### src/rtl/serial_adder_if.sv
// serial_adder_if: start/done handshake and operand/result bus for serial_adder
interface serial_adder_if #(parameter int WIDTH = 8);
  logic             start;
  logic             cin;
  logic             sub;
  logic             busy;
  logic             done;
  logic             cout;
  logic             ovf;
  logic [WIDTH-1:0] a;
  logic [WIDTH-1:0] b;
  logic [WIDTH-1:0] sum;
  modport master (output start, a, b, cin, sub, input busy, done, sum, cout, ovf);
  modport slave (input start, a, b, cin, sub, output busy, done, sum, cout, ovf);
endinterface

### src/rtl/serial_adder.sv
// serial_adder: bit-serial add/subtract, LSB first; subtract enabled by SERIAL_ADDER_SUB_EN
module serial_adder #(
  parameter int WIDTH = 8
) (
  input logic           clk,
  input logic           rst,
  serial_adder_if.slave bus
);
  localparam int CW = $clog2(WIDTH);
  typedef enum logic [1:0] {IDLE, RUN, DONE} state_t;
  state_t           state_q, state_d;
  logic [WIDTH-1:0] a_q, a_d, b_q, b_d, res_q, res_d, sum_q, sum_d;
  logic [CW-1:0]    cnt_q, cnt_d;
  logic             carry_q, carry_d, cout_q, cout_d, ovf_q, ovf_d;
  logic             sub_eff, s_bit, c_bit;
`ifdef SERIAL_ADDER_SUB_EN
  assign sub_eff = bus.sub;
`else
  logic sub_unused;
  assign sub_unused = bus.sub;
  assign sub_eff = 1'b0;
`endif
  assign s_bit = a_q[0] ^ b_q[0] ^ carry_q;
  assign c_bit = (a_q[0] & b_q[0]) | (a_q[0] & carry_q) | (b_q[0] & carry_q);
  assign bus.busy = state_q == RUN;
  assign bus.done = state_q == DONE;
  assign bus.sum = sum_q;
  assign bus.cout = cout_q;
  assign bus.ovf = ovf_q;
  // next state: load operands on accepted start, process one bit per cycle in RUN;
  // on the last bit carry_q is the carry into the MSB, so ovf is it XOR the carry out
  always_comb begin
    state_d = state_q;
    a_d = a_q;
    b_d = b_q;
    res_d = res_q;
    sum_d = sum_q;
    cnt_d = cnt_q;
    carry_d = carry_q;
    cout_d = cout_q;
    ovf_d = ovf_q;
    if (state_q == RUN) begin
      a_d = a_q >> 1;
      b_d = b_q >> 1;
      res_d = {s_bit, res_q[WIDTH-1:1]};
      carry_d = c_bit;
      cnt_d = cnt_q + CW'(1);
      if (cnt_q == CW'(WIDTH - 1)) begin
        state_d = DONE;
        sum_d = res_d;
        cout_d = c_bit;
        ovf_d = c_bit ^ carry_q;
      end
    end else if (bus.start) begin
      state_d = RUN;
      a_d = bus.a;
      b_d = bus.b ^ {WIDTH{sub_eff}};
      carry_d = bus.cin ^ sub_eff;
      cnt_d = '0;
    end else begin
      state_d = IDLE;
    end
  end
  // state register with synchronous reset clearing datapath and results
  always_ff @(posedge clk) begin
    if (rst) begin
      state_q <= IDLE;
      a_q <= '0;
      b_q <= '0;
      res_q <= '0;
      sum_q <= '0;
      cnt_q <= '0;
      carry_q <= 1'b0;
      cout_q <= 1'b0;
      ovf_q <= 1'b0;
    end else begin
      state_q <= state_d;
      a_q <= a_d;
      b_q <= b_d;
      res_q <= res_d;
      sum_q <= sum_d;
      cnt_q <= cnt_d;
      carry_q <= carry_d;
      cout_q <= cout_d;
      ovf_q <= ovf_d;
    end
  end
endmodule
### src/flat_wrapper.sv
// flat-port wrapper written by rule: the top's interface ports become plain ports
module serial_adder_flat 
#(
  parameter int WIDTH = 8
)
  (clk, rst, bus_start, bus_a, bus_b, bus_cin, bus_sub, bus_busy, bus_done, bus_sum, bus_cout, bus_ovf);
  serial_adder_if #(.WIDTH(WIDTH)) bus_i ();
  input logic clk;
  input logic rst;
  input wire logic [$bits(bus_i.start)-1:0] bus_start;
  input wire logic [$bits(bus_i.a)-1:0] bus_a;
  input wire logic [$bits(bus_i.b)-1:0] bus_b;
  input wire logic [$bits(bus_i.cin)-1:0] bus_cin;
  input wire logic [$bits(bus_i.sub)-1:0] bus_sub;
  output wire logic [$bits(bus_i.busy)-1:0] bus_busy;
  output wire logic [$bits(bus_i.done)-1:0] bus_done;
  output wire logic [$bits(bus_i.sum)-1:0] bus_sum;
  output wire logic [$bits(bus_i.cout)-1:0] bus_cout;
  output wire logic [$bits(bus_i.ovf)-1:0] bus_ovf;
  assign bus_i.start = bus_start;
  assign bus_i.a = bus_a;
  assign bus_i.b = bus_b;
  assign bus_i.cin = bus_cin;
  assign bus_i.sub = bus_sub;
  assign bus_busy = bus_i.busy;
  assign bus_done = bus_i.done;
  assign bus_sum = bus_i.sum;
  assign bus_cout = bus_i.cout;
  assign bus_ovf = bus_i.ovf;
  serial_adder #(.WIDTH(WIDTH)) u_core (.clk(clk), .rst(rst), .bus(bus_i));
endmodule
### config.mk
export PLATFORM = asap7
export DESIGN_NAME = serial_adder_flat
export DESIGN_NICKNAME = d
export VERILOG_FILES = /design/src/rtl/serial_adder_if.sv /design/src/rtl/serial_adder.sv /design/src/flat_wrapper.sv
export SDC_FILE = /design/constraint.sdc
export NUM_CORES = 1
export LEC_CHECK = 0
export BUFFER_PORTS_ARGS = -buffer_cell BUFx2_ASAP7_75t_R
export CAP_MARGIN = 25
export CORE_AREA = 1 1 8.8 9
export CORNER = BC
export DETAILED_ROUTE_END_ITERATION = 8
export DIE_AREA = 0 0 9.8 10
export GPL_ROUTABILITY_DRIVEN = 0
export GPL_TIMING_DRIVEN = 0
export PLACE_DENSITY = 0.67
export SLEW_MARGIN = 10
export SYNTH_ARGS = -nofsm -noshare
export SYNTH_HDL_FRONTEND = slang
export SYNTH_SLANG_ARGS = --single-unit
### constraint.sdc
# times in ps, capacitances in fF
create_clock -name clk -period 370 [get_ports clk]
set_input_delay 74 -clock clk [delete_from_list [all_inputs] [get_ports clk]]
set_output_delay 74 -clock clk [all_outputs]
set_load 1 [all_outputs]
### asap7_excerpts/config.mk
# Some lines of asap7/config.mk
# A value set with ?= is a default, which the design's own settings replace.
export DONT_USE_CELLS          = *x1p*_ASAP7* *xp*_ASAP7*
export DONT_USE_CELLS          += SDF* ICG*
export MIN_ROUTING_LAYER       ?= M2
export MIN_CLK_ROUTING_LAYER   ?= M4
export MAX_ROUTING_LAYER       ?= M7
### asap7_excerpts/tech.lef
# Some lines of asap7/lef/asap7_tech_1x_201209.lef
LAYER M2
  TYPE ROUTING ;
  DIRECTION HORIZONTAL ;
  WIDTH 0.018 ;
  PITCH 0.045 0.036 ;
END M2
LAYER M3
  TYPE ROUTING ;
  DIRECTION VERTICAL ;
  PITCH 0.036 ;
  WIDTH 0.018 ;
END M3
LAYER M4
  TYPE ROUTING ;
  DIRECTION HORIZONTAL ;
  PITCH 0.048 ;
  WIDTH 0.024 ;
END M4
LAYER M5
  TYPE ROUTING ;
  DIRECTION VERTICAL ;
  PITCH 0.048 ;
  WIDTH 0.024 ;
END M5
LAYER M6
  TYPE ROUTING ;
  DIRECTION HORIZONTAL ;
  PITCH 0.064 ;
  WIDTH 0.032 ;
END M6
LAYER M7
  TYPE ROUTING ;
  DIRECTION VERTICAL ;
  PITCH 0.064 ;
  WIDTH 0.032 ;
  TYPE ROUTING ;
  DIRECTION VERTICAL ;
END M7
# Some lines of asap7/lef/asap7sc7p5t_28_R_1x_220121a.lef
SITE asap7sc7p5t
  CLASS CORE ;
  SIZE 0.054 BY 0.270 ;
END asap7sc7p5t
### asap7_excerpts/setRC.tcl
# Some lines of asap7/setRC.tcl
# Resistance in kohm and capacitance in fF, per um of wire. Final timing uses extracted values instead.
set_layer_rc -layer M2 -resistance 4.62311E-02 -capacitance 1.84542E-01
set_layer_rc -layer M3 -resistance 3.63251E-02 -capacitance 1.53955E-01
set_layer_rc -layer M4 -resistance 2.03083E-02 -capacitance 1.89434E-01
set_layer_rc -layer M5 -resistance 1.93005E-02 -capacitance 1.71593E-01
set_layer_rc -layer M6 -resistance 1.18619E-02 -capacitance 1.76146E-01
set_layer_rc -layer M7 -resistance 1.25311E-02 -capacitance 1.47030E-01
set_wire_rc -signal -resistance 3.23151E-02 -capacitance 1.73323E-01
set_wire_rc -clock -resistance 5.13971E-02 -capacitance 1.44549E-01
### asap7_excerpts/cells.lib
/* An excerpt, not the whole library; the values are those that the flow read. It holds, for a
   selection of cell families, the type with the most instances after synthesis of run 1. It also
   covers part of the worst setup path after layout of run 1. Delay tables are given for some arcs
   of that path. Units and nominal conditions, the same in each file, are given once. Everything
   else is left out. */
/* asap7/lib/NLDM/asap7sc7p5t_AO_RVT_FF_nldm_211120.lib.gz */
library (asap7sc7p5t_AO_RVT_FF_nldm_211120) {
  delay_model : table_lookup;
  capacitive_load_unit (1,ff);
  leakage_power_unit : "1pW";
  time_unit : "1ps";
  voltage_unit : "1V";
  input_threshold_pct_fall : 50;
  input_threshold_pct_rise : 50;
  nom_temperature : 0;
  nom_voltage : 0.77;
  output_threshold_pct_fall : 50;
  output_threshold_pct_rise : 50;
  slew_lower_threshold_pct_fall : 10;
  slew_lower_threshold_pct_rise : 10;
  slew_upper_threshold_pct_fall : 90;
  slew_upper_threshold_pct_rise : 90;
  operating_conditions (PVT_0P77V_0C) {
    process : 1;
    temperature : 0;
    voltage : 0.77;
  }
  cell (AOI211x1_ASAP7_75t_R) {
    area : 0.17496;
    leakage_power () {
      value : 49.4074;
    }
    pin (Y) {
      direction : output;
      function : "(!A1 * !B * !C) + (!A2 * !B * !C)";
    }
    pin (A1) {
      direction : input;
      capacitance : 0.91577;
    }
    pin (A2) {
      direction : input;
      capacitance : 0.997;
    }
    pin (B) {
      direction : input;
      capacitance : 0.975073;
    }
    pin (C) {
      direction : input;
      capacitance : 1.05968;
    }
  }
}
/* asap7/lib/NLDM/asap7sc7p5t_INVBUF_RVT_FF_nldm_220122.lib.gz */
library (asap7sc7p5t_INVBUF_RVT_FF_nldm_211120) {
  lu_table_template (delay_template_7x7_x1) {
    variable_1 : input_net_transition;
    variable_2 : total_output_net_capacitance;
  }
  cell (INVx1_ASAP7_75t_R) {
    area : 0.04374;
    leakage_power () {
      value : 32.6162;
    }
    pin (Y) {
      direction : output;
      function : "!A";
    }
    pin (A) {
      direction : input;
      capacitance : 0.683716;
    }
  }
  cell (INVx2_ASAP7_75t_R) {
    area : 0.05832;
    pin (Y) {
      direction : output;
      function : "!A";
      timing () {
        related_pin : "A";
        timing_sense : negative_unate;
        timing_type : combinational;
        cell_fall (delay_template_7x7_x1) {
          index_1 ("5, 10, 20, 40, 80, 160, 320");
          index_2 ("1.44, 2.88, 5.76, 11.52, 23.04, 46.08, 92.16");
          values ( \
            "4.47426, 6.20442, 9.5891, 16.3103, 29.6125, 56.3383, 109.688", \
            "5.5889, 7.70026, 11.1566, 17.8942, 31.1912, 57.9566, 111.218", \
            "7.02784, 9.84565, 14.151, 21.0103, 34.3626, 60.9401, 114.352", \
            "8.81972, 12.6278, 18.3764, 26.9845, 40.8532, 67.3162, 120.692", \
            "10.8972, 15.9492, 23.5895, 35.3561, 52.8341, 80.2448, 133.61", \
            "13.0908, 19.7824, 30.0078, 45.5245, 69.041, 104.484, 160.105", \
            "14.6247, 23.7224, 37.5652, 58.4144, 90.0868, 136.842, 207.862" \
          );
        }
      }
    }
    pin (A) {
      direction : input;
      capacitance : 1.32045;
    }
  }
}
/* asap7/lib/NLDM/asap7sc7p5t_OA_RVT_FF_nldm_211120.lib.gz */
library (asap7sc7p5t_OA_RVT_FF_nldm_211120) {
  cell (OA211x2_ASAP7_75t_R) {
    area : 0.11664;
    leakage_power () {
      value : 109.87;
    }
    pin (Y) {
      direction : output;
      function : "(A1 * B * C) + (A2 * B * C)";
    }
    pin (A1) {
      direction : input;
      capacitance : 0.541166;
    }
    pin (A2) {
      direction : input;
      capacitance : 0.570419;
    }
    pin (B) {
      direction : input;
      capacitance : 0.437017;
    }
    pin (C) {
      direction : input;
      capacitance : 0.447261;
    }
  }
}
/* asap7/lib/NLDM/asap7sc7p5t_SIMPLE_RVT_FF_nldm_211120.lib.gz */
library (asap7sc7p5t_SIMPLE_RVT_FF_nldm_250407) {
  cell (NAND2x1_ASAP7_75t_R) {
    area : 0.08748;
    cell_leakage_power : 73.0228;
    leakage_power () {
      value : 73.0228;
    }
    pin (Y) {
      direction : output;
      function : "(!A) + (!B)";
    }
    pin (A) {
      direction : input;
      capacitance : 1.07898;
    }
    pin (B) {
      direction : input;
      capacitance : 1.08055;
    }
  }
}
/* asap7/lib/NLDM/asap7sc7p5t_SEQ_RVT_FF_nldm_220123.lib */
library (asap7sc7p5t_SEQ_RVT_FF_nldm_220123) {
  lu_table_template (delay_template_7x7) {
    variable_1 : input_net_transition;
    variable_2 : total_output_net_capacitance;
  }
  cell (DFFHQNx1_ASAP7_75t_R) {
    area : 0.2916;
    leakage_power () {
      value : 150.698;
    }
    pin (QN) {
      direction : output;
      function : "IQN";
      timing () {
        related_pin : "CLK";
        timing_sense : non_unate;
        timing_type : rising_edge;
        cell_rise (delay_template_7x7) {
          index_1 ("5, 10, 20, 40, 80, 160, 320");
          index_2 ("0.72, 1.44, 2.88, 5.76, 11.52, 23.04, 46.08");
          values ( \
            "33.7549, 37.0862, 42.5329, 51.6495, 67.6078, 98.0141, 158.312", \
            "35.3278, 38.6193, 44.0722, 53.2093, 69.1807, 99.5755, 159.863", \
            "37.8917, 41.225, 46.6707, 55.7888, 71.7458, 102.15, 162.447", \
            "41.5975, 44.9369, 50.3807, 59.4977, 75.4545, 105.863, 166.15", \
            "46.4214, 49.7606, 55.2055, 64.3239, 80.2705, 110.691, 170.977", \
            "52.6827, 56.0193, 61.4665, 70.5944, 86.5556, 116.977, 177.287", \
            "60.1412, 63.481, 68.9239, 78.0464, 94.0076, 124.42, 184.711" \
          );
        }
      }
    }
    pin (CLK) {
      direction : input;
      capacitance : 0.52201;
    }
    pin (D) {
      direction : input;
      capacitance : 0.62135;
    }
    ff (IQN,IQNN) {
      clocked_on : "CLK";
      next_state : "!D";
    }
  }
}
# After elaboration in Yosys (flattened, before gate mapping)
# Cells that the tools add are included.
# op_classes
addsub,1
n_eq_ne,4
muxes,11
bitwise,8
n_reduce_logical,3
# ops
op,count
2-to-1 mux 7 bit,4
2-to-1 mux 3 bit,2
2-to-1 mux 2 bit,2
adder 3 x 1 -> 3 bit (second input constant),1
AND 1 bit,3
== test 3 bit (second input constant),1
2-to-1 mux 1 bit,3
bitwise XOR 1 bit,3
== test 2 x 1 -> 1 bit (second input constant),1
== test 2 bit (second input constant),1
!= test 2 x 1 -> 1 bit (second input constant),1
bitwise OR 1 bit,2
AND reduction 2 bit,1
nonzero test 2 bit,1
OR reduction 2 bit,1
# word_totals
reg_bits,40
input_bits,21
output_inout_bits,12
elab_cells,38

# Logic depth before layout (Yosys ltp)
# Gate-level depths: netlist of run 1.
# logic_depth
word_depth,4
mapped_depth,6
mapped_depth_nobuf,5

# Worst setup path before layout of run 1
# Ideal clock, no wire load.
# synth_path
path_type,reg2out
start,register u_core.state_q[0]
end,output bus_busy
arrival_ps,106.6
required_time_ps,296.0
slack_ps,189.4
path_stages_with_launch,5
path_buffers,1
path_cell_list,DFFHQNx1 -> INVx1 -> NAND2x2 -> INVx2 -> BUFx3
# synth_via
elab_chain_len,1
# synth_rtl
element,line,rtl
start: declaration,serial_adder.sv:11,"state_t state_q, state_d;"
start signal: assignment,serial_adder.sv:77,state_q <= state_d;
== test 2 x 1 -> 1 bit,serial_adder.sv:25,assign bus.busy = state_q == RUN;
end: declaration,flat_wrapper.sv:15,output wire logic [$bits(bus_i.busy)-1:0] bus_busy;
# No other way between the ends.

# Worst setup path after layout of run 1
# Ends and elaborated chain as after synthesis.

# Use of the excerpt's cells after synthesis of run 1
# synth_cell_usage
cell_type,count,area_um2
DFFHQNx1,39,11.372
NAND2x1,23,2.012
OA211x2,22,2.566
INVx1,21,0.919
AOI211x1,15,2.624
INVx2,2,0.117
other types (17),46,5.176
all cells,168,24.786

# Slew, load and delay along the final worst setup path of run 1
# With extracted wires. A load is pins plus wire; the timer also models wire resistance, so a delay can differ from the table's value at that load.
# layout_path_start
path_type,reg2out
launch_clock_arrival_ps,37.7
# layout_arcs
cell_type,pins,edge_in_out,input_wire_delay_ps,in_slew_ps,output_load_fF,arc_delay_ps
DFFHQNx1,CLK -> QN,rise -> rise,0.0,24.0,2.83,47.1
INVx1,A -> Y,rise -> fall,0.1,25.8,2.77,15.2
NAND2x2,A -> Y,fall -> rise,0.2,19.6,6.98,20.0
INVx2,A -> Y,rise -> fall,0.3,29.7,4.63,14.0
BUFx3,A -> Y,fall -> fall,0.1,19.3,10.96,24.4
BUFx2,A -> Y,fall -> fall,1.8,23.7,1.10,18.5
# layout_path_end
arrival_ps,179.7
required_time_ps,296.0
slack_ps,116.3

==> results.md, run 1 <==
- Outcome: finished clean
- Most frequent cells in the layout: BUFx2, DFFHQNx1, NAND2x1
- Grt ovf: 0
- Post-CTS sizing: 0
- Critical-path maximum fanout: 10
- Combinational share of power: 0.162
- # IOs: 33
- DRC violations left: 0
- Netlist cell types: 23
- H-Tree Level Count: 2
- Crit path DAT: 180 ps
- Switching share of total power: 0.2693
- Vias in the first global route: 1,565
- Final antenna-violating net count: 0
- CTS Sinks: 39
- Least-Margin Pin Slew: 53.79 ps
- Gr usage total: 0.05384
- Final Max Slew Viols: 0
- Critical Path RT: 296 ps
- Sequential power share: 0.599
- Synth warn: 1
- Worst Hold Class: register to register
- Routed WL: 401 um
- Worst path max stage delay: 47 ps
- Max Fclk: 3942 MHz
- # Post-CTS Setup Buffers: 0
- Die area: 98.00 um2
- Chip Width: 9.800 um
- Kind of critical path: register to output pin
- Worst Clk Skew: 2.805 ps
- Fin nets: 226
- Commonest non-fill, non-tap cell in the layout: BUFx2
- Die H: 10 um
- CTS clk-pin slew, worst paths: 24 ps
- Final TNS setup: 0 ps
- Mapped Cells: 168
- Antenna diodes: 0
- Netlist Area Pre-Place: 24.79 um2
- Drt first pass iters: 2
- Psw: 0.00007847 W
- Global-route wire length before repair: 683 um
- Flops & latches, synth: 39
- Clk pwr share: 0.238
- Worst setup EP type: output pin
- Initial Util: 0.4099
- Total Power: 0.0002914 W
- Post-synth net total: 190
- Vias: 1,574
- Minimum clock period: 253.7 ps
- Max-cap violations: 0
- Worst-Skew Late Latency: 38 ps
- Largest net degree at the start of global routing: 11
- Post-DP HPWL: 295.5 um
- Worst setup SP type: register
- Detailed Route Iter0 Violations: 39
- RSZ-0062 raised after global routing: no
- Sequential element share of the synthesized area: 0.4588
- Highest routed layer: M5
- Pint: 0.0002129 W
- Fin crit share: 0.6856
- Crit-path slowest cell: DFFHQNx1
- Clock buffer depth: 2
- Max IR drop VDD: 1920 uV
- TritonCTS Buffers: 5
- WL M4: 25 um
- Wire length on M3: 177 um
- Area growth syn-to-layout: 17.12%
- Core Rows: 29
- Share of cells above drive strength 1: 0.3842
- IO buf count: 29
- Max_slew headroom: 0.8319
- Hold Vio Cnt, Final: 0
- Syn Area/Cell: 0.1475 um2
- Placeable Area: 60.46 um2
- TritonCTS clock tree: done
- Setup-failing EPs final: 0
- Multi-input gate area: 11.12 um2
- M2 WL: 175 um
- Flip-flop and latch area: 11.37 um2
- Cell Chain, Critical Path: INVx1, NAND2x2, INVx2, BUFx3, BUFx2
- Wire length per cell: 1.536 um
- Vias per inst: 6.031
- Pwr dens: 10,040 nW/um2
- Cts hold-fix bufs: 0
- Root Driver: BUFx2
- Pleak: 15.73 nW
- # fillers: 312
[flip-flops by register name, summed over array words and instances, names as in the netlist]
| name | flops |
|---|---|
| u_core.bus.cout | 1 |
| u_core.cnt_q | 3 |
| u_core.res_q | 7 |
| u_core.bus.sum | 8 |
| u_core.b_q | 8 |
| u_core.a_q | 8 |
| u_core.state_q | 2 |
| u_core.carry_q | 1 |
| u_core.bus.ovf | 1 |
[power groups by stage]
stage | Clock, W | Combinational [W] | Sequential, W
2_1_floorplan | 0 | 0.0000390 | 0.000180
3_3_place_gp | 0 | 0.0000473 | 0.000181
3_5_place_dp | 0 | 0.0000473 | 0.000181
4_1_cts | 0.0000709 | 0.0000475 | 0.000175
5_1_grt | 0.0000754 | 0.0000497 | 0.000175
6_report | 0.0000695 | 0.0000472 | 0.000175
[worst max-delay path, delay by kind of cell, from the launching register on]
family	cells	cell delay (ps)
DFF	1	47
and+or+nand+nor	1	20
buffers and inverters	4	72
[path summary, 6_finish.rpt]
check	slack, ps	from	end	depth (start not counted)
hold reg to reg	34	u_core.res_q[2]$_SDFFE_PP0P_	u_core.bus.sum[1]$_SDFFE_PP0P_	1
hold / removal	34	u_core.res_q[2]$_SDFFE_PP0P_	u_core.bus.sum[1]$_SDFFE_PP0P_	1
setup reg to reg	204	u_core.state_q[0]$_SDFFE_PP0P_	u_core.res_q[6]$_SDFFE_PP0P_	6
setup / recovery	116	u_core.state_q[0]$_SDFFE_PP0P_	bus_busy	5
[metrics by stage]
step                      cells    util  area (um2)  setup WS (ps)  hold WS [ps]
after floorplan             168       -       24.79          189.4         34.32
after CTS                   261  0.4801       29.03          116.0         34.80
after global placement      255  0.4729       28.59          160.7         35.29
after detailed placement    255  0.4729       28.59          161.4         35.30
final                       261  0.4801       29.03          116.3         33.91
after global routing        261  0.4801       29.03          108.0         36.66
[cell families (layout without fill, tap and decap cells)]
family,count (synthesis),in the layout,share of synthesized area
compound gates,55,55,0.3000
xor+xnor,1,1,0.006471
fa+ha+maj,1,1,0.008235
buf+inv,36,71,0.09235
flops,39,39,0.4588
simple gates,36,36,0.1341
[layout make-up]
class	count	area share
inverter	23	0.03566
sequential	39	0.3918
buffer	13	0.04319
multi-input combinational	93	0.3832
timing repair buffer	29	0.07283
tap	58	0.05826
clock buffer	6	0.01507
[routing by layer]
layer  track usage  up-vias
M1               -      646
M2          0.1197      835
M3         0.09736       66
M4         0.01890       27
M5         0.02843        0
M6               0        0
M7               0        -
[cells in the mapped netlist]
cell      count  area [um2]
BUFx2         8      0.5832
AO21x1        4      0.3499
AND2x2        1     0.08748
DFFHQNx1     39       11.37
OR5x1         1      0.1166
AND3x1        4      0.3499
OR3x1         2      0.1750
NOR2x1        3      0.2624
OR2x6         1      0.1750
OA21x2        2      0.2041
AOI21x1       2      0.2333
OA211x2      22       2.566
NAND2x2       1      0.1458
INVx2         2      0.1166
AOI211x1     15       2.624
FAx1          1      0.2041
BUFx3         3      0.2624
INVx1        21      0.9185
XNOR2x2       1      0.1604
OAI22x1      10       1.458
NAND2x1      23       2.012
BUFx12f       1      0.2624
BUFx6f        1      0.1458
(Power assumes the default switching activity.)
==> run 2: changes to the inputs <==
Settings changed: PLACE_DENSITY 0.67 to 0.69.
Clock period 370 ps to 209 ps, I/O delays scaled along.
==> run 2 against run 1 <==
Routed wire length rose by 0.75%. Count of clock-buffer cells in the layout did not move. Final area rose by 0.10%. Register-to-register slack got worse by 160 ps. Combinational power rose by 78%. Sequential share of layout area barely moved. Non-clock buffer count did not move. Critical endpoint unchanged. Hold slack got worse by 16 ps. Global-route usage rose by 0.081 points. Worst setup slack got worse by 110 ps. Highest routed layer unchanged. Clock power rose by 77%.
==> results.md, run 2 (same netlist as run 1, synthesis figures left out) <==
- Outcome: finished clean
- Least-Margin Pin Slew: 54.30 ps (+0.5126 ps)
- Antenna diodes: 0 (unchanged)
- Max_slew headroom: 0.8303 (-0.001602)
- Minimum clock period: 198.2 ps
- Max-cap violations: 0 (unchanged)
- Cell Chain, Critical Path: INVx1, NAND2x2, INVx4, BUFx2
- Fin Hold WS: 17.46 ps (-16.45 ps)
- Total Power: 0.0005160 W (+77%)
- Cell count of the worst reg-to-reg path: 6 (unchanged)
- Placeable Area: 60.46 um2 (unchanged)
- Fin nets: 226 (unchanged)
- TritonCTS clock tree: done
- DRC violations left: 0 (unchanged)
- R2r endpoint: u_core.res_q[6]$_SDFFE_PP0P_
- # IOs: 33 (unchanged)
- Die area: 98.00 um2 (unchanged)
- Wire length per cell: 1.548 um (+0.75%)
- Largest net degree at the start of global routing: 15 (+4)
- Final TNS setup: 0 ps (unchanged)
- IO buf count: 29 (unchanged)
- Wire length on M3: 185 um (+4.5%)
- CTS Sinks: 39 (unchanged)
- Worst path bufs/invs: 3 (-1)
- Final antenna-violating net count: 0 (unchanged)
- Hold Vio Cnt, Final: 0 (unchanged)
- Core Rows: 29 (unchanged)
- Critical Path RT: 167 ps (-129 ps)
- Final Max Slew Viols: 0 (unchanged)
- Initial Util: 0.4099 (unchanged)
- Fin crit share: 0.9485
- Clock buffer depth: 2 (unchanged)
- Pwr dens: 17,760 nW/um2 (+77%)
- Area growth syn-to-layout: 17.24%
- Most frequent cells in the layout: BUFx2, DFFHQNx1, NAND2x1
- Global-route wire length before repair: 689 um (+0.88%)
- RR Startpoint: u_core.state_q[0]$_SDFFE_PP0P_
- Crit path max-delay family: buffers and inverters
- Pleak: 15.78 nW (+0.29%)
- CTS clk-pin slew, worst paths: 25 ps (about the same)
- Worst Hold Class: input port to register
- Root Driver: BUFx2
- Grt ovf: 0 (unchanged)
- Critical-path maximum fanout: 14 (+4)
- Vias in the first global route: 1,589 (+1.5%)
- Chip Width: 9.800 um (unchanged)
- Worst-Skew Late Latency: 38 ps (about the same)
- Commonest non-fill, non-tap cell in the layout: BUFx2
- H-Tree Level Count: 2 (unchanged)
- Worst Clk Skew: 3.017 ps (+0.2124 ps)
- Drt first pass iters: 3 (+1)
- Vias: 1,564 (-0.64%)
- Max Fclk: 5044 MHz
- Hold path depth: 2 (+1)
- Worst setup EP type: output pin
- Worst setup SP type: register
- M2 WL: 171 um (-2.3%)
- Placed cell areas: 28.59 um2 (unchanged)
- Detailed Route Iter0 Violations: 54 (+38%)
- TritonCTS Buffers: 5 (unchanged)
- WL M4: 22 um (-12%)
- Setup-failing EPs final: 0 (unchanged)
- Kind of critical path: register to output pin
- Die H: 10 um (unchanged)
- Cts hold-fix bufs: 0 (unchanged)
- Vias per inst: 5.992 (-0.64%)
- Routed WL: 404 um (+0.75%)
- Crit-path slowest cell: DFFHQNx1
- Final instance area: 29.06 um2 (+0.10%)
- Hold Path Origin: rst
- Hold EP: u_core.carry_q$_SDFFE_PP0P_
- R2R setup slack: 39 ps (-164 ps)
- RSZ-0062 raised after global routing: no
- Crit path DAT: 156 ps (-23 ps)
- Share of cells above drive strength 1: 0.3842 (unchanged)
- Gr usage total: 0.05465 (+0.0008116)
- Post-route core utilization: 0.4806 (+0.0004820)
- Worst path max stage delay: 43 ps (-4 ps)
- Max IR drop VDD: 3257 uV (+70%)
- Post-DP HPWL: 299.1 um (+1.2%)
==> run 2: changes by cell type in the layout (fill, tap and decap cells not counted) <==
cell,before,now
INVx2,2,1
INVx4,0,1
==> run 2: cell type report <==
type                       count  area (um2)
sequential                    39       11.37
buffer                        12       1.166
multi-input combinational     93       11.12
inverter                      23       1.064
fill                         322       31.41
clock buffer                   6      0.4374
tap                           58       1.691
timing repair buffer          30       2.202
==> run 2: power breakdown <==
part | total [W] | internal, W | switching (W)
clock network | 0.000123 | 0.0000386 | 0.0000842
registers | 0.000309 | 0.000298 | 0.0000114
logic | 0.0000842 | 0.0000408 | 0.0000434
total | 0.000516 | 0.000377 | 0.000139
==> run 2: routing by layer <==
metal | vias up | GRT usage | part of all wire
M3 | 58 | 0.1025 | 0.46
M4 | 30 | 0.01602 | 0.054
M1 | 646 | - | -
M7 | - | 0 | 0
M5 | 0 | 0.03150 | 0.062
M2 | 830 | 0.1180 | 0.42
M6 | 0 | 0 | 0
==> run 2: worst max path at each step <==
| stage | startpoint | to | slack [ps] | depth (start not counted) |
|---|---|---|---|---|
| floorplan | u_core.state_q[1]$_SDFFE_PP0P_ | u_core.bus.sum[0]$_SDFFE_PP0P_ | 54 | 5 |
| CTS | u_core.state_q[0]$_SDFFE_PP0P_ | bus_busy | 0.5 | 4 |
| global placement | u_core.state_q[0]$_SDFFE_PP0P_ | bus_busy | 32 | 5 |
| global route | u_core.state_q[0]$_SDFFE_PP0P_ | bus_busy | 2 | 4 |
| detailed placement | u_core.state_q[0]$_SDFFE_PP0P_ | bus_busy | 33 | 5 |
| finish | u_core.state_q[0]$_SDFFE_PP0P_ | bus_busy | 11 | 4 |
==> run 2: through the flow <==
step,cells,worst slack [ps]
after floorplan,168,53.56
after global placement,255,32.05
after detailed placement,255,32.57
after CTS,261,0.4741
after global routing,261,2.263
final,261,10.76
==> run 2: what timing repair did <==
action | 4_1_cts | 5_1_grt
setup endpoints to repair | 1 | 1
setup buffers | 1 | 0
resized for setup | 0 | 2
pin swaps | 0 | 0
==> run 3: changes to the inputs <==
Settings changed: SETUP_SLACK_MARGIN from default to 20.0.
==> run 3 against run 2 <==
Routed wire length grew 1.5%. Utilization grew 0.82 points. Sequential power is essentially flat. Cell count grew 1.9%. Global-route usage grew 0.073 points. Non-clock buffer count grew 5. Clock skew is essentially flat. Count of clock-buffer cells in the layout is the same. Largest cell class unchanged.
==> results.md, run 3 (same netlist as run 1, synthesis figures left out) <==
- Worst-Skew Late Latency: 38 ps (about the same)
- Grt ovf: 0 (unchanged)
- Gr usage total: 0.05539 (+0.0007307)
- Share of cells above drive strength 1: 0.4038 (+0.01961)
- Placeable Area: 60.46 um2 (unchanged)
- M4 GRT Util: 0.01602 (unchanged)
- Routed WL: 410 um (+1.5%)
- H-Tree Level Count: 2 (unchanged)
- Detailed Route Iter0 Violations: 49 (-9.3%)
- R2r endpoint: u_core.bus.sum[0]$_SDFFE_PP0P_
- Die area: 98.00 um2 (unchanged)
- CTS clk-pin slew, worst paths: 25 ps (about the same)
- Sequential power share: 0.594 (-0.005)
- Kind of critical path: register to output pin
- Crit path max-delay family: flip-flops
- Setup-failing EPs final: 0 (unchanged)
- Largest net degree at the start of global routing: 11 (-4)
- Max Fclk: 5537 MHz (+9.8%)
- Switching share of total power: 0.2696 (+0.0002790)
- Cell Chain, Critical Path: BUFx3, INVx2, AND2x2, BUFx2
- Hold path depth: 2 (unchanged)
- TritonCTS Buffers: 5 (unchanged)
- Die H: 10 um (unchanged)
- Combinational share of power: 0.169 (+0.006)
- Wire length per cell: 1.541 um (-0.42%)
- Vias in the first global route: 1,607 (+1.1%)
- Psw: 0.0001403 W (+0.94%)
- Worst Hold Class: input port to register
- Crit path DAT: 139 ps (-18 ps)
- CTS Sinks: 39 (unchanged)
- M2 WL: 170 um (-0.58%)
- Outcome: finished clean
- R2R setup slack: 33 ps (-6 ps)
- Vias: 1,591 (+1.7%)
- Worst path bufs/invs: 3 (unchanged)
- Pleak: 16.27 nW (+3.1%)
- Pwr dens: 17,600 nW/um2 (-0.85%)
- Critical Path RT: 167 ps (about the same)
- Minimum clock period: 180.6 ps (-17.64 ps)
- Clock buffer depth: 2 (unchanged)
- Critical-path maximum fanout: 3 (-11)
- # IOs: 33 (unchanged)
- Max IR drop VDD: 3164 uV (-2.9%)
- Placed cell areas: 28.59 um2 (unchanged)
- Initial Util: 0.4099 (unchanged)
- Fin crit share: 0.8641 (-0.08441)
- Most used routing layer: M2
- Pint: 0.0003800 W (+0.80%)
- Hold Path Origin: rst
- Pre-CTS setup slack: 32.57 ps (unchanged)
- Final instance area: 29.55 um2 (+1.7%)
- TritonCTS clock tree: done
- Worst path max stage delay: 47 ps (+4 ps)
- Most frequent cells in the layout: BUFx2, DFFHQNx1, NAND2x1
- Max_slew headroom: 0.8286 (-0.001747)
- Max-cap violations: 0 (unchanged)
- Worst setup EP type: output pin
- Root Driver: BUFx2
- Final antenna-violating net count: 0 (unchanged)
- IO buf count: 29 (unchanged)
- Least-Margin Pin Slew: 54.86 ps (+0.5588 ps)
- Clk pwr share: 0.237 (about the same)
- Flip-flop and latch area: 11.37 um2 (unchanged)
- Post-route core utilization: 0.4888 (+0.008199)
- Drt first pass iters: 2 (-1)
- Hold Vio Cnt, Final: 0 (unchanged)
- Fin nets: 231 (+2.2%)
- Cell count of the worst reg-to-reg path: 6 (unchanged)
- Core Rows: 29 (unchanged)
- M2 Usage GRT: 0.1202 (+0.002219)
- Vias per inst: 5.981 (-0.19%)
- Worst setup SP type: register
- Wire length on M3: 188 um (+1.6%)
- Final WS setup: 28.40 ps (+17.64 ps)
- Commonest non-fill, non-tap cell in the layout: BUFx2
- Worst Clk Skew: 3.007 ps (-0.01090 ps)
- Chip Width: 9.800 um (unchanged)
- RSZ-0062 raised after global routing: no
- Crit-path slowest cell: DFFHQNx1
- # fillers: 320 (-0.62%)
- Area growth syn-to-layout: 19.24%
- Global-route wire length before repair: 699 um (+1.5%)
- Antenna diodes: 0 (unchanged)
- Final TNS setup: 0 ps (unchanged)
- RR Startpoint: u_core.state_q[1]$_SDFFE_PP0P_
- Multi-input gate area: 11.12 um2 (unchanged)
- WL M4: 26 um (+18%)
- Hold EP: u_core.carry_q$_SDFFE_PP0P_
- Post-DP HPWL: 299.1 um (unchanged)
- M3 usage: 0.1038 (+0.001289)
- DRC violations left: 0 (unchanged)
- Final Max Slew Viols: 0 (unchanged)
==> run 3: changes by cell type in the layout (fill, tap and decap cells not counted) <==
cell    delta
INVx3      +1
INVx2      +1
INVx1      -1
INVx4      -1
BUFx3      +4
BUFx6f     +1
==> run 3: power by group through the flow <==
stage	clock (W)	combinational (W)	sequential, W
floorplan	0	0.0000690	0.000319
global placement	0	0.0000835	0.000320
detailed placement	0	0.0000838	0.000320
CTS	0.000126	0.0000874	0.000309
global route	0.000135	0.0000922	0.000310
finish	0.000123	0.0000878	0.000309
==> run 3: metrics by stage <==
stage | total power [W] | instances | hold WS (ps)
6_report | 0.0005203 | 266 | 17.72
2_1_floorplan | 0.0003879 | 168 | 34.32
4_1_cts | 0.0005226 | 265 | 17.61
3_5_place_dp | 0.0004042 | 255 | 35.23
3_3_place_gp | 0.0004037 | 255 | 35.33
5_1_grt | 0.0005371 | 266 | 16.67
==> run 3: per-layer routing <==
| layer | part of all wire | vias up |
|---|---|---|
| M1 | - | 656 |
| M2 | 0.41 | 838 |
| M3 | 0.46 | 68 |
| M4 | 0.063 | 29 |
| M5 | 0.061 | 0 |
| M6 | 0 | 0 |
| M7 | 0 | - |
==> run 3: timing repair <==
item / 4_1_cts / 5_1_grt
gates resized for setup: 3 / 1
endpoints found under the setup margin: 1 / 1
pin swaps: 1 / 1
setup buffers: 4 / 1
hold endpoints to repair: 0 / 0
hold buffers: 0 / 0
gates cloned: 0 / 0
==> run 3: worst register-to-register path, stage delays in order (launching register included) <==
cell and delay (ps):
DFFHQNx1 48, BUFx3 18, INVx2 6, OR5x1 41
OR2x6 24, BUFx12f 15, OAI22x1 12
==> run 3: worst max-delay path by stage <==
| stage | endpoint | depth (start not counted) | startpoint | slack (ps) |
|---|---|---|---|---|
| final | bus_done | 4 | u_core.state_q[1]$_SDFFE_PP0P_ | 28 |
| after global routing | bus_busy | 5 | u_core.state_q[0]$_SDFFE_PP0P_ | 22 |
| after floorplan | u_core.bus.sum[0]$_SDFFE_PP0P_ | 5 | u_core.state_q[1]$_SDFFE_PP0P_ | 54 |
| after global placement | bus_busy | 5 | u_core.state_q[0]$_SDFFE_PP0P_ | 32 |
| after CTS | bus_busy | 5 | u_core.state_q[0]$_SDFFE_PP0P_ | 22 |
| after detailed placement | bus_busy | 5 | u_core.state_q[0]$_SDFFE_PP0P_ | 33 |
==> run 3: area by class of cell <==
cell class,instances,share of cell area
sequential,39,0.3848
inverter,23,0.03601
tap,58,0.05723
multi-input combinational,93,0.3764
clock buffer,6,0.01480
timing repair buffer,34,0.08633
buffer,13,0.04440
